===== src/rtl/ascon_sbox_scheduler_if.sv =====
// rtl/ascon_sbox_scheduler_if.sv - state in/out handshake and S-box LUT port bundle
interface ascon_sbox_scheduler_if #(
    parameter int LANES = 16
);
    logic                        in_valid_i;
    logic                        in_ready_o;
    logic [4:0][63:0]            state_i;
    logic                        out_valid_o;
    logic                        out_ready_i;
    logic [4:0][63:0]            state_o;
    logic                        lut_req_o;
    logic [LANES-1:0][4:0]       lut_addr_o;
    logic [LANES-1:0][4:0]       lut_data_i;

    modport slave (
        input  in_valid_i, state_i, out_ready_i, lut_data_i,
        output in_ready_o, out_valid_o, state_o, lut_req_o, lut_addr_o
    );

    modport master (
        output in_valid_i, state_i, out_ready_i, lut_data_i,
        input  in_ready_o, out_valid_o, state_o, lut_req_o, lut_addr_o
    );
endinterface


===== src/rtl/ascon_sbox_scheduler.sv =====
// rtl/ascon_sbox_scheduler.sv - ASCON S-box layer via LANES external LUT lookups per cycle
module ascon_sbox_scheduler #(
    parameter int LANES = 16
) (
    input  logic                      clk_i,
    input  logic                      rst_i,
    input  logic                      clear_i,
    ascon_sbox_scheduler_if.slave     bus,
    output logic                      busy_o
);
    localparam int NB = 64 / LANES;
    localparam int BW = (NB > 1) ? $clog2(NB) : 1;
    localparam logic [BW-1:0] LAST_B = BW'(NB - 1);

    typedef enum logic [1:0] {IDLE, LOOKUP, DONE} fsm_e;

    fsm_e             state_q, state_d;
    logic [BW-1:0]    b_q, b_d;
    logic [4:0][63:0] src_q, src_d;
    logic [4:0][63:0] res_q, res_d;
    logic [5:0]       col;

    always_ff @(posedge clk_i or posedge rst_i) begin
        if (rst_i) begin
            state_q <= IDLE;
            b_q     <= '0;
            src_q   <= '0;
            res_q   <= '0;
        end else begin
            state_q <= state_d;
            b_q     <= b_d;
            src_q   <= src_d;
            res_q   <= res_d;
        end
    end

    always_comb begin
        state_d         = state_q;
        b_d             = b_q;
        src_d           = src_q;
        res_d           = res_q;
        col             = '0;
        bus.in_ready_o  = 1'b0;
        bus.out_valid_o = 1'b0;
        bus.lut_req_o   = 1'b0;
        bus.lut_addr_o  = '0;

        case (state_q)
            IDLE: begin
                bus.in_ready_o = 1'b1;
                if (bus.in_valid_i) begin
                    src_d   = bus.state_i;
                    b_d     = '0;
                    state_d = LOOKUP;
                end
            end
            LOOKUP: begin
                bus.lut_req_o = 1'b1;
                // Batch b covers columns b*LANES .. b*LANES+LANES-1; x0/y0 sit in the MSB
                for (int k = 0; k < LANES; k++) begin
                    col = 6'(int'(b_q) * LANES + k);
                    bus.lut_addr_o[k] = {src_q[0][col], src_q[1][col], src_q[2][col],
                                         src_q[3][col], src_q[4][col]};
                    {res_d[0][col], res_d[1][col], res_d[2][col],
                     res_d[3][col], res_d[4][col]} = bus.lut_data_i[k];
                end
                if (b_q == LAST_B) begin
                    b_d     = '0;
                    state_d = DONE;
                end else begin
                    b_d = b_q + 1'b1;
                end
            end
            DONE: begin
                bus.out_valid_o = 1'b1;
                if (bus.out_ready_i) begin
                    state_d = IDLE;
                end
            end
            default: state_d = IDLE;
        endcase

        // Abort wins over any handshake in the same cycle and captures nothing
        if (clear_i) begin
            state_d = IDLE;
            b_d     = '0;
            src_d   = src_q;
            res_d   = res_q;
        end
    end

    assign bus.state_o = res_q;
    assign busy_o      = (state_q != IDLE);
endmodule


===== src/flat_wrapper.sv =====
// flat-port wrapper written by rule: the top's interface ports become plain ports
module ascon_sbox_scheduler_flat 
#(
    parameter int LANES = 16
)
  (clk_i, rst_i, clear_i, busy_o, bus_in_valid_i, bus_state_i, bus_out_ready_i, bus_lut_data_i, bus_in_ready_o, bus_out_valid_o, bus_state_o, bus_lut_req_o, bus_lut_addr_o);
  ascon_sbox_scheduler_if #(.LANES(LANES)) bus_i ();
  input  logic clk_i;
  input  logic rst_i;
  input  logic clear_i;
  output logic busy_o;
  input wire logic [$bits(bus_i.in_valid_i)-1:0] bus_in_valid_i;
  input wire logic [$bits(bus_i.state_i)-1:0] bus_state_i;
  input wire logic [$bits(bus_i.out_ready_i)-1:0] bus_out_ready_i;
  input wire logic [$bits(bus_i.lut_data_i)-1:0] bus_lut_data_i;
  output wire logic [$bits(bus_i.in_ready_o)-1:0] bus_in_ready_o;
  output wire logic [$bits(bus_i.out_valid_o)-1:0] bus_out_valid_o;
  output wire logic [$bits(bus_i.state_o)-1:0] bus_state_o;
  output wire logic [$bits(bus_i.lut_req_o)-1:0] bus_lut_req_o;
  output wire logic [$bits(bus_i.lut_addr_o)-1:0] bus_lut_addr_o;
  assign bus_i.in_valid_i = bus_in_valid_i;
  assign bus_i.state_i = bus_state_i;
  assign bus_i.out_ready_i = bus_out_ready_i;
  assign bus_i.lut_data_i = bus_lut_data_i;
  assign bus_in_ready_o = bus_i.in_ready_o;
  assign bus_out_valid_o = bus_i.out_valid_o;
  assign bus_state_o = bus_i.state_o;
  assign bus_lut_req_o = bus_i.lut_req_o;
  assign bus_lut_addr_o = bus_i.lut_addr_o;
  ascon_sbox_scheduler #(.LANES(LANES)) u_core (.clk_i(clk_i), .rst_i(rst_i), .clear_i(clear_i), .bus(bus_i), .busy_o(busy_o));
endmodule

===== config.mk =====
export PLATFORM = ihp-sg13g2
export DESIGN_NAME = ascon_sbox_scheduler_flat
export DESIGN_NICKNAME = d
export VERILOG_FILES = /design/src/rtl/ascon_sbox_scheduler_if.sv /design/src/rtl/ascon_sbox_scheduler.sv /design/src/flat_wrapper.sv
export SDC_FILE = /design/constraint.sdc
export NUM_CORES = 1
export LEC_CHECK = 0
export ABC_AREA = 1
export BUFFER_PORTS_ARGS = -buffer_cell sg13g2_buf_2
export CAP_MARGIN = 20
export CORE_AREA = 22 22 455 458
export CTS_BUF_LIST = sg13g2_buf_16
export DETAILED_ROUTE_END_ITERATION = 10
export DIE_AREA = 0 0 477 480
export PLACE_DENSITY = 0.6
export SETUP_SLACK_MARGIN = 0.4
export SLEW_MARGIN = 30
export SYNTH_ARGS = -nofsm -noshare
export SYNTH_HDL_FRONTEND = slang
export SYNTH_SLANG_ARGS = --single-unit

===== constraint.sdc =====
create_clock -name clk_i -period 25.9 [get_ports clk_i]
set_clock_uncertainty 0.05 [all_clocks]
set_input_delay 5.18 -clock clk_i [delete_from_list [all_inputs] [get_ports clk_i]]
set_output_delay 5.18 -clock clk_i [all_outputs]
set_load 0.02 [all_outputs]

## Yosys cells after proc, flatten, opt, wreduce, memory -nomap -nowiden

Cells that the tools add are included.

- Register bits: 644

- Reductions and logical operators: 23
- $add $sub $neg: 16
- Muxes and demuxes: 285
- Equal/unequal tests: 6
- Magnitude comparators: 32
- Bitwise operators: 1

Operators with widths:

| kind | number |
|---|---|
| bitwise mux 64 bit | 80 |
| binary-select mux 1 bit (select 6 bit) | 75 |
| less-than comparator 6 x 7 -> 1 bit (second input constant) | 16 |
| 2-to-1 mux 1 bit | 99 |
| greater-or-equal comparator 6 x 1 -> 1 bit (second input constant) | 16 |
| demux 1 bit (select 6 bit) | 15 |
| 2-to-1 mux 80 bit | 1 |
| adder 6 x 4 -> 6 bit (second input constant) | 8 |
| adder 6 x 3 -> 6 bit (second input constant) | 4 |
| logical AND 1 bit | 16 |
| 2-to-1 mux 2 bit | 7 |
| adder 6 x 2 -> 6 bit (second input constant) | 2 |
| binary-select mux 1 bit (select 2 bit) | 5 |
| adder 6 x 1 -> 6 bit (second input constant) | 1 |
| inequality test 3 bit (second input constant) | 2 |
| case mux 2 bit (3 select lines) | 1 |
| AND reduction 3 bit | 2 |
| == test 2 bit (second input constant) | 2 |
| case mux 2 bit (2 select lines) | 1 |
| AND reduction 2 bit | 2 |
| inequality test 3 x 2 -> 1 bit (second input constant) | 1 |
| nonzero test 3 bit | 1 |
| adder 2 x 1 -> 2 bit (second input constant) | 1 |
| demux 1 bit (select 2 bit) | 1 |
| other kinds (4) | 4 |

## Logic depth before layout (Yosys ltp)

Gate-level depths: netlist of run 1.

- Depth after elaboration: 20
- Depth in mapped cells: 12
- Depth with buffers taken out: 7

## Worst setup path after synthesis of run 1

OpenSTA, ideal clock, no wires.

- Path type: reg2out
- Start: reg u_core.b_q[1]
- End: out bus_lut_addr_o[0]
- Cell stages (with the launch flop): 10
- Path slack: 19,849 ps
- Data required time: 20,670 ps
- Data arrival time: 821 ps
- Cell sequence: dfrbpq_1 buf_4 inv_1 nor2_1 buf_4 buf_2 nand2_1 nand2_1 nor2_1 nor2_1

- Cells in the longest elaborated chain, start to end: 3

Ends and longest elaborated chain:

| element | RTL line | text |
|---|---|---|
| from (decl) | ascon_sbox_scheduler.sv:18 | `logic [BW-1:0] b_q, b_d;` |
| from (signal assigned) | ascon_sbox_scheduler.sv:26 | `b_q <= '0;` |
| from (signal assigned) | ascon_sbox_scheduler.sv:31 | `b_q <= b_d;` |
| binary-select mux 1 bit (select 2 bit) | ascon_sbox_scheduler.sv:63 | `src_q[3][col], src_q[4][col]};` |
| 2-to-1 mux 1 bit (not written as such) | ascon_sbox_scheduler.sv:63 |  |
| 2-to-1 mux 80 bit | ascon_sbox_scheduler.sv:48 | `case (state_q)` |
| to (decl) | flat_wrapper.sv:20 | `output wire logic [$bits(bus_i.lut_addr_o)-1:0] bus_lut_addr_o;` |

No other way between the ends. The select of a mux whose other input is x is not followed.

## Final worst setup path of run 1

- Start: reg u_core.b_q[1]
- End: out bus_lut_addr_o[45]

- Cells in the longest elaborated chain, start to end: 4

Ends and longest elaborated chain:

| element | RTL line | text |
|---|---|---|
| adder 6 x 4 -> 6 bit | ascon_sbox_scheduler.sv:61 | `col = 6'(int'(b_q) * LANES + k);` |
| binary-select mux 1 bit (select 6 bit) | ascon_sbox_scheduler.sv:63 |  |
| 2-to-1 mux 1 bit (not written as such) | ascon_sbox_scheduler.sv:63 |  |
| 2-to-1 mux 80 bit | ascon_sbox_scheduler.sv:48 |  |

No other way between the ends. The select of a mux whose other input is x is not followed.

==> results of run 1 <==
-- final timing paths --
path                                      endpoint  cells past startpoint         startpoint  slack, ps
setup / recovery                bus_lut_addr_o[45]                     13      u_core.b_q[1]      18090
hold reg to reg                   u_core.src_q[16]                      2   u_core.src_q[16]        230
min in group asynchronous         u_core.src_q[91]                      2              rst_i       5190
hold / removal                    u_core.src_q[16]                      2   u_core.src_q[16]        230
setup reg to reg           u_core.bus.state_o[288]                     12  u_core.state_q[0]      23110
max in group asynchronous  u_core.bus.state_o[123]                      9              rst_i      18920
-- worst reg2reg max path, stage by stage, from the launching register on --
cell	delay, ps
dfrbpq_1	220
nand2_2	140
buf_1	290
nor2_2	250
nand2_2	220
inv_4	100
buf_1	210
buf_1	270
buf_1	240
buf_1	280
buf_1	290
nand2_2	80
nand2_1	40
-- cells in the mapped netlist (all sizes together) --
cell    count
nand2    1773
nand2b      1
buf       194
nor3        1
dfrbpq    644
inv       334
o21ai     321
nand3       2
nor2      166
nand3b      1
-- per-layer routing --
metal	global-route usage, %	wire, µm
Metal5	0.0706	364
Metal3	15.4	77100
Metal2	18.7	74700
Metal4	0.0219	1650
-- metrics by stage --
| step | hold slack [ps] | std cells | power (µW) | instance area (µm²) |
|---|---|---|---|---|
| detailed placement | 231 | 4422 | 2140 | 61600 |
| finish | 234 | 4537 | 3090 | 66800 |
| global route | 245 | 4537 | 3180 | 66800 |
| CTS | 239 | 4537 | 3090 | 66800 |
| global placement | 227 | 4422 | 2140 | 61600 |
| floorplan | 217 | 3437 | 1990 | 56000 |
-- registers in the layout (all words and copies together), names as in the netlist --
| name | count |
|---|---|
| u_core.state_q | 2 |
| u_core.src_q | 320 |
| u_core.b_q | 2 |
| u_core.bus.state_o | 320 |
-- power groups by stage --
stage	combinational [µW]	clock, µW	sequential [µW]
2_1_floorplan	186	0	1800
3_3_place_gp	432	0	1710
3_5_place_dp	437	0	1710
4_1_cts	438	956	1700
5_1_grt	476	992	1710
6_report	436	955	1700
-- layout by cell type, fill, tap and decap left out, drive strengths merged --
cell type / netlist / layout
nand2b: 1 / 1
nand3b: 1 / 1
dfrbpq: 644 / 644
nor3: 1 / 1
inv: 334 / 336
nor2: 166 / 166
nand2: 1773 / 1773
buf: 194 / 1292
o21ai: 321 / 321
nand3: 2 / 2
-- kinds of logic (layout without fill, tap and decap cells) --
logic type / count (synthesis) / after routing
AND/OR/NAND/NOR: 1944 / 1944
flip-flops: 644 / 644
buffers and inverters: 528 / 1628
AO/OA/AOI/OAI: 321 / 321
-- layout make-up --
| class | instances | area share (%) |
|---|---|---|
| clock buffers | 113 | 7.68 |
| repair buffers | 1179 | 15.0 |
| clock inverters | 2 | 0.0245 |
| flip-flops and latches | 644 | 47.2 |
| multi-input cells | 2265 | 27.3 |
| inverters | 334 | 2.76 |
==> flow_summary.json, run 1 <==
{
  "status": "complete, but fails checks",
  "failed_checks": "fanout limit",
  "hp-class": "flip-flop to flip-flop",
  "synth_comb_area_leader": "simple AND/OR/NAND/NOR gates",
  "fill_cells": 12107,
  "grt_usage_pct": 8.49,
  "synthSimpleGateAreaFrac_pct": 27.4,
  "die_y_um": 480,
  "drive_gt1_share_pct": 27.7,
  "fin_crit_sh_pct": 30.2,
  "cts_buffers": 98,
  "pwr-share-clk_pct": 30.9,
  "post-route-util_pct": 35.5,
  "cts_tree": "done",
  "vias": 24889,
  "synth_top_cell_area_share_pct": 56.4,
  "syn_nets": 3842,
  "clk_pin_slew_ps": 30,
  "syn_avg_cell_area_um2": 16.3,
  "crit_buf_inv": 8,
  "synth.distinct_cells": 18,
  "cts.path.max_buffers": 3,
  "antenna_left": 0,
  "layout.nets": 4927,
  "grt_remaining_overflow": 0,
  "routed_via_density": 5.49,
  "cts_resized": 0,
  "switchingPower_uw": 672,
  "cp_top_family": "buffers and inverters",
  "crit_fanout": 8,
  "ir_drop_v": 0.00224,
  "start_kind": "flip-flop",
  "p_seq_share_pct": 55.0,
  "firstDrtPassIters": 5,
  "synth-xor-area-share_pct": 0,
  "switching_share_pct": 21.7,
  "critPathKind": "flip-flop to output port",
  "synth.yosys.seq_area_share_pct": 56.4,
  "maxCapViolCount": 0,
  "grt_max_degree": 17,
  "grt_pass1_vias": 26660,
  "cp_slowest_cell": "buf_1",
  "row_count": 115,
  "setup_violations": 0,
  "synthCells": 3437,
  "pwr-share-comb_pct": 14.1,
  "detail_route.wirelength_mm": 154,
  "fin_setup_tns_ps": 0,
  "worst_slack_ps": 18090,
  "dp_slack_ps": 18360,
  "insertion_delay_ps": 340,
  "taps": 0,
  "multi_input_comb_area_um2": 18200,
  "portBuffers": 808,
  "p_int_uw": 2410,
  "ioPinCount": 809,
  "cp_cell_sequence": "inv_1 > nor2_1 > buf_1 > buf_1 > buf_1 > buf_1 > buf_1 > buf_1 > nand2_1 > nand2_1 > nor2_1 > nor2_1 > buf_2",
  "slowest_delay_ps": 310,
  "drc": 0,
  "routedWlPerCell_um": 33.9,
  "fin_crit_ps": 7810,
  "cp_data_required_time_ps": 20670,
  "rsz0062_at_grt": "false",
  "place_congestion": 0.637,
  "post_cts.repair.setup_buffers": 0,
  "ys_ff_latch": 644,
  "h-tree-depth": 4,
  "yosys-mux-area-fraction_pct": 0,
  "die_area_um2": 229000,
  "start_util_pct": 29.8,
  "drtIter0Drc": 1058,
  "holdBufCountCts": 0,
  "seqCellArea_um2": 31500,
  "hpwl_mm": 128,
  "fanout_violations": 1,
  "worst_path_most_repeated_cell": "buf_1",
  "core_area_um2": 188000,
  "crit_path_end_kind": "output port",
  "worstMarginPinSlew_ps": 364,
  "clock_sinks": 644,
  "pwr_density_cell_nw_per_um2": 46.3,
  "slew-limit-headroom_pct": 85.5,
  "max_freq_ghz": 0.128,
  "antenna_found_initial": 2,
  "synth_compound_area_share_pct": 5.20,
  "arrival_ps": 2580,
  "report.final.slew_viol_count": 0,
  "synth_area_leaders": "dfrbpq_1 (56%), nand2_1 (19%), nand2_2 (6.3%)",
  "yosys.area.top_type": "dfrbpq_1",
  "hold_viol": 0,
  "p_leak_uw": 7.97,
  "grt_pass1_wl_mm": 217,
  "areaGrowthSynthToFinish_pct": 19.3,
  "synth_area_um2": 56000,
  "ys_warn_count": 1,
  "antenna_cells": 0,
  "die_w_um": 477,
  "cts-root-buf": "buf_16"
}
(Power assumes the default switching activity.)
==> inputs of run 2 (changes only) <==
==> constraint.sdc (replaced) <==
create_clock -name clk_i -period 7.6 [get_ports clk_i]
set_clock_uncertainty 0.05 [all_clocks]
set_input_delay 1.52 -clock clk_i [delete_from_list [all_inputs] [get_ports clk_i]]
set_output_delay 1.52 -clock clk_i [all_outputs]
set_load 0.02 [all_outputs]
==> run 2 against run 1 <==
The flow still finishes with violations (fanout limit). Register-to-register slack got worse by 18000 ps. Sequential cell count stayed put. Cell area is essentially flat. Largest power group unchanged. Wire length grew 1.6%.
==> flow_summary.json, run 2 (same netlist as run 1, synthesis figures left out) <==
{
  "final_cells": 4532,
  "areaGrowthSynthToFinish_pct": 19.3,
  "grt_pass1_vias": 26683,
  "final_cell_mix": "nand2_1 (1447), buf_2 (809), dfrbpq_1 (644)",
  "regToRegSetupSlack_ps": 4750,
  "arrival_ps": 2480,
  "pwr_density_cell_nw_per_um2": 158,
  "final_common_cell": "nand2_1",
  "switching_share_pct": 22.0,
  "seqCellArea_um2": 31500,
  "taps": 0,
  "final_area_um2": 66800,
  "ir_drop_v": 0.00909,
  "insertion_delay_ps": 350,
  "drc": 0,
  "crit_path_end_kind": "output port",
  "cp_data_required_time_ps": 6030,
  "place_congestion": 0.653,
  "start_util_pct": 29.8,
  "failed_checks": "fanout limit",
  "h-tree-depth": 4,
  "placed_cells": 4417,
  "cts_tree": "done",
  "antenna_left": 0,
  "post_cts.repair.setup_buffers": 0,
  "cts_resized": 0,
  "fill_cells": 12174,
  "crit_fanout": 8,
  "routed_via_density": 5.46,
  "setup_violations": 0,
  "firstDrtPassIters": 5,
  "die_w_um": 477,
  "layout.nets": 4922,
  "worstMarginPinSlew_ps": 380,
  "core_area_um2": 188000,
  "hp-class": "flip-flop to flip-flop",
  "cts-root-buf": "buf_16",
  "clk_pin_slew_ps": 30,
  "switchingPower_uw": 2310,
  "grt_max_degree": 17,
  "die_y_um": 480,
  "antenna_found_initial": 2,
  "multi_input_comb_area_um2": 18200,
  "start_kind": "flip-flop",
  "p_seq_share_pct": 55.1,
  "fin_crit_ps": 4050,
  "fanout_violations": 1,
  "hpwl_mm": 129,
  "max_freq_ghz": 0.247,
  "pwr-share-clk_pct": 30.8,
  "maxCapViolCount": 0,
  "cts.path.max_buffers": 3,
  "drive_gt1_share_pct": 27.8,
  "dpl_cell_area_um2": 61600,
  "report.final.slew_viol_count": 0,
  "detail_route.wirelength_mm": 156,
  "holdBufCountCts": 0,
  "grt_remaining_overflow": 0,
  "pwr-share-comb_pct": 14.1,
  "hold_viol": 0,
  "critPathKind": "flip-flop to output port",
  "rsz0062_at_grt": "false",
  "routedWlPerCell_um": 34.5,
  "fin_setup_tns_ps": 0,
  "fin_crit_sh_pct": 53.3,
  "status": "complete, but fails checks",
  "p_leak_uw": 7.96,
  "grt_usage_pct": 8.63,
  "row_count": 115,
  "p_int_uw": 8220,
  "grt_pass1_wl_mm": 220,
  "portBuffers": 808,
  "vias": 24740,
  "cts_buffers": 98,
  "die_area_um2": 229000,
  "clock_sinks": 644,
  "ioPinCount": 809,
  "drtIter0Drc": 1010,
  "slew-limit-headroom_pct": 84.9
}
run 2: cell types whose count changed in the layout (fill, tap and decap cells not counted):
cell       previous run  this run
antennanp             0         1
buf_2               808       809
inv_4                 5         6
inv_1               329       327
buf_1               371       365
run 2: cell type report:
| class | instances | share of cell area (%) |
|---|---|---|
| Antenna cell | 1 | 0.00815 |
| Timing Repair Buffer | 1174 | 15.0 |
| Clock buffer | 113 | 7.68 |
| Inverter | 334 | 2.77 |
| Multi-Input combinational cell | 2265 | 27.3 |
| Sequential cell | 644 | 47.3 |
| Clock inverter | 1 | 0.0163 |
run 2: final timing paths:
kind / start / end / cells past startpoint
max: u_core.b_q[0] / bus_lut_addr_o[78] / 12
min: u_core.src_q[146] / u_core.src_q[146] / 2
max reg2reg: u_core.b_q[0] / u_core.bus.state_o[183] / 14
min reg2reg: u_core.src_q[146] / u_core.src_q[146] / 2
max in group asynchronous: rst_i / u_core.src_q[144] / 9
min in group asynchronous: rst_i / u_core.src_q[243] / 3
run 2: metal layers:
metal / vias to the layer above / wire length, µm / GRT usage (%)
Metal2: 11427 / 74800 / 18.7
Metal3: 251 / 79700 / 15.9
Metal4: 10 / 1660 / 0.0128
Metal5: - / 233 / 0.0397
Metal1: 13052 / - / -
run 2: power groups by stage:
| stage | Clock (µW) | Sequential, µW | Combinational (µW) |
|---|---|---|---|
| 2_1_floorplan | 0 | 5980 | 633 |
| 3_3_place_gp | 0 | 5840 | 1480 |
| 3_5_place_dp | 0 | 5830 | 1490 |
| 4_1_cts | 3260 | 5810 | 1500 |
| 5_1_grt | 3390 | 5850 | 1630 |
| 6_report | 3250 | 5810 | 1490 |
run 2: per-stage QoR:
stage               util (%)  power (µW)  hold slack, ps  setup WS (ps)
floorplan                  -        6610             217           3070
global placement        32.8        7310             227           3920
detailed placement      32.8        7320             231           3810
CTS                     35.5       10600             239           3370
global route            35.5       10900             247           3110
finish                  35.5       10500             236           3550
run 2: critical path, stage by stage, from the launching register on:
cell and delay [ps]:
dfrbpq_1 210, nor2_1 220, buf_1 240, buf_1 260
buf_1 200, buf_1 190, buf_1 220, buf_1 230
nand2_1 80, nand2_1 60, nor2_1 50, nor2_1 50
buf_2 110
==> inputs of run 3 (changes only) <==
==> constraint.sdc (replaced) <==
create_clock -name clk_i -period 4.1 [get_ports clk_i]
set_clock_uncertainty 0.05 [all_clocks]
set_input_delay 0.82 -clock clk_i [delete_from_list [all_inputs] [get_ports clk_i]]
set_output_delay 0.82 -clock clk_i [all_outputs]
set_load 0.02 [all_outputs]
==> run 3 against run 2 <==
The run still ends with fanout limit unresolved. Power up 85%. Critical path depth fell by 2. Register-to-register slack got worse by 3100 ps. Global-route usage fell by 0.093 points. Die area stayed put. Sequential power increased by 86%. Utilization is 0.10 points higher. Count of clock-buffer cells in the layout stayed put. Non-clock buffer count rose by 23. Sequential share of layout area down 0.14 points. Wire length shrank 0.52%. Critical endpoint is now bus_lut_addr_o[4].
==> flow_summary.json, run 3 (same netlist as run 1, synthesis figures left out) <==
{
  "worstMarginPinSlew_ps": 742,
  "cts_buffers": 98,
  "start_kind": "flip-flop",
  "final_cell_mix": "nand2_1 (1447), buf_2 (823), dfrbpq_1 (644)",
  "cts_resized": 0,
  "hp-class": "flip-flop to flip-flop",
  "fin_setup_tns_ps": 0,
  "row_count": 115,
  "final_common_cell": "nand2_1",
  "fill_cells": 12188,
  "drive_gt1_share_pct": 27.9,
  "ir_drop_v": 0.0238,
  "routed_via_density": 5.50,
  "grt_max_degree": 17,
  "grt_usage_pct": 8.54,
  "portBuffers": 808,
  "whs_ps": 236,
  "dpl_cell_area_um2": 61800,
  "antenna_found_initial": 0,
  "grt_pass1_wl_mm": 217,
  "vias": 25044,
  "h-tree-depth": 4,
  "taps": 0,
  "pwr_density_cell_nw_per_um2": 292,
  "fanout_violations": 1,
  "max_freq_ghz": 0.323,
  "holdBufCountCts": 0,
  "clk_pin_slew_ps": 20,
  "report.final.slew_viol_count": 0,
  "insertion_delay_ps": 350,
  "drc": 0,
  "worst_slack_ps": 1000,
  "dp_slack_ps": 1300,
  "crit_fanout": 8,
  "final_area_um2": 66900,
  "layout.nets": 4945,
  "ioPinCount": 809,
  "die_y_um": 480,
  "cp_data_required_time_ps": 3230,
  "maxCapViolCount": 0,
  "grt_remaining_overflow": 0,
  "hold_viol": 0,
  "crit_path_end_kind": "output port",
  "fin_crit_ps": 3100,
  "die_area_um2": 229000,
  "grt_pass1_vias": 26572,
  "cts-root-buf": "buf_16",
  "cts_tree": "done",
  "rsz0062_at_grt": "false",
  "die_w_um": 477,
  "drtIter0Drc": 1117,
  "total_power_uw": 19500,
  "antenna_cells": 0,
  "detail_route.wirelength_mm": 156,
  "firstDrtPassIters": 5,
  "core_area_um2": 188000,
  "areaGrowthSynthToFinish_pct": 19.6,
  "place_congestion": 0.647,
  "clock_sinks": 644,
  "routedWlPerCell_um": 34.2,
  "critPathKind": "flip-flop to output port",
  "status": "complete, but fails checks",
  "hpwl_mm": 128,
  "failed_checks": "fanout limit",
  "cts.path.max_buffers": 3,
  "arrival_ps": 2230,
  "setup_violations": 0,
  "p_leak_uw": 7.95,
  "start_util_pct": 29.8,
  "fin_crit_sh_pct": 75.6,
  "antenna_left": 0,
  "slew-limit-headroom_pct": 70.4,
  "post_cts.repair.setup_buffers": 0
}
run 3: final cells by class:
type | count | area, µm² | share of cell area, %
inverter | 334 | 1860 | 2.77
clock inverter | 1 | 10.9 | 0.0163
timing repair buffer | 1197 | 10200 | 15.2
multi-input combinational | 2265 | 18200 | 27.2
sequential | 644 | 31500 | 47.1
clock buffer | 113 | 5130 | 7.66
run 3: path summary, 6_finish.rpt:
| check | endpoint | slack (ps) | startpoint | depth (start not counted) |
|---|---|---|---|---|
| worst min-delay path | u_core.src_q[136] | 240 | u_core.src_q[136] | 2 |
| worst min register to register | u_core.src_q[136] | 240 | u_core.src_q[136] | 2 |
| min in group asynchronous | u_core.bus.state_o[272] | 840 | rst_i | 3 |
| worst max-delay path | bus_lut_addr_o[4] | 1000 | u_core.b_q[0] | 10 |
| worst max register to register | u_core.bus.state_o[156] | 1680 | u_core.b_q[0] | 11 |
| max in group asynchronous | u_core.bus.state_o[70] | 2150 | rst_i | 7 |
run 3: stage by stage:
step                cells  utilization [%]
detailed placement   4440             32.9
floorplan            3437                -
finish               4554             35.6
CTS                  4554             35.6
global route         4554             35.6
global placement     4440             32.9
run 3: power breakdown:
group / switching, µW / internal [µW]
Combinational: 1730 / 1020
Sequential: 540 / 10200
Clock: 2010 / 4000
Total: 4280 / 15200
run 3: per-layer routing:
metal | up-vias | global-route usage, % | routed length (µm)
Metal1 | 13093 | - | -
Metal2 | 11619 | 18.5 | 73600
Metal3 | 332 | 15.8 | 79100
Metal4 | 0 | 0.0986 | 2850
Metal5 | - | 0 | 0
run 3: critical path: stages (launching register included):
cell and delay (ps):
dfrbpq_1 230, inv_2 50, nor2_1 460, buf_2 280, buf_1 190, buf_1 240
nand2_1 90, nand2_1 40, nor2_1 80, nor2_1 90, buf_2 130
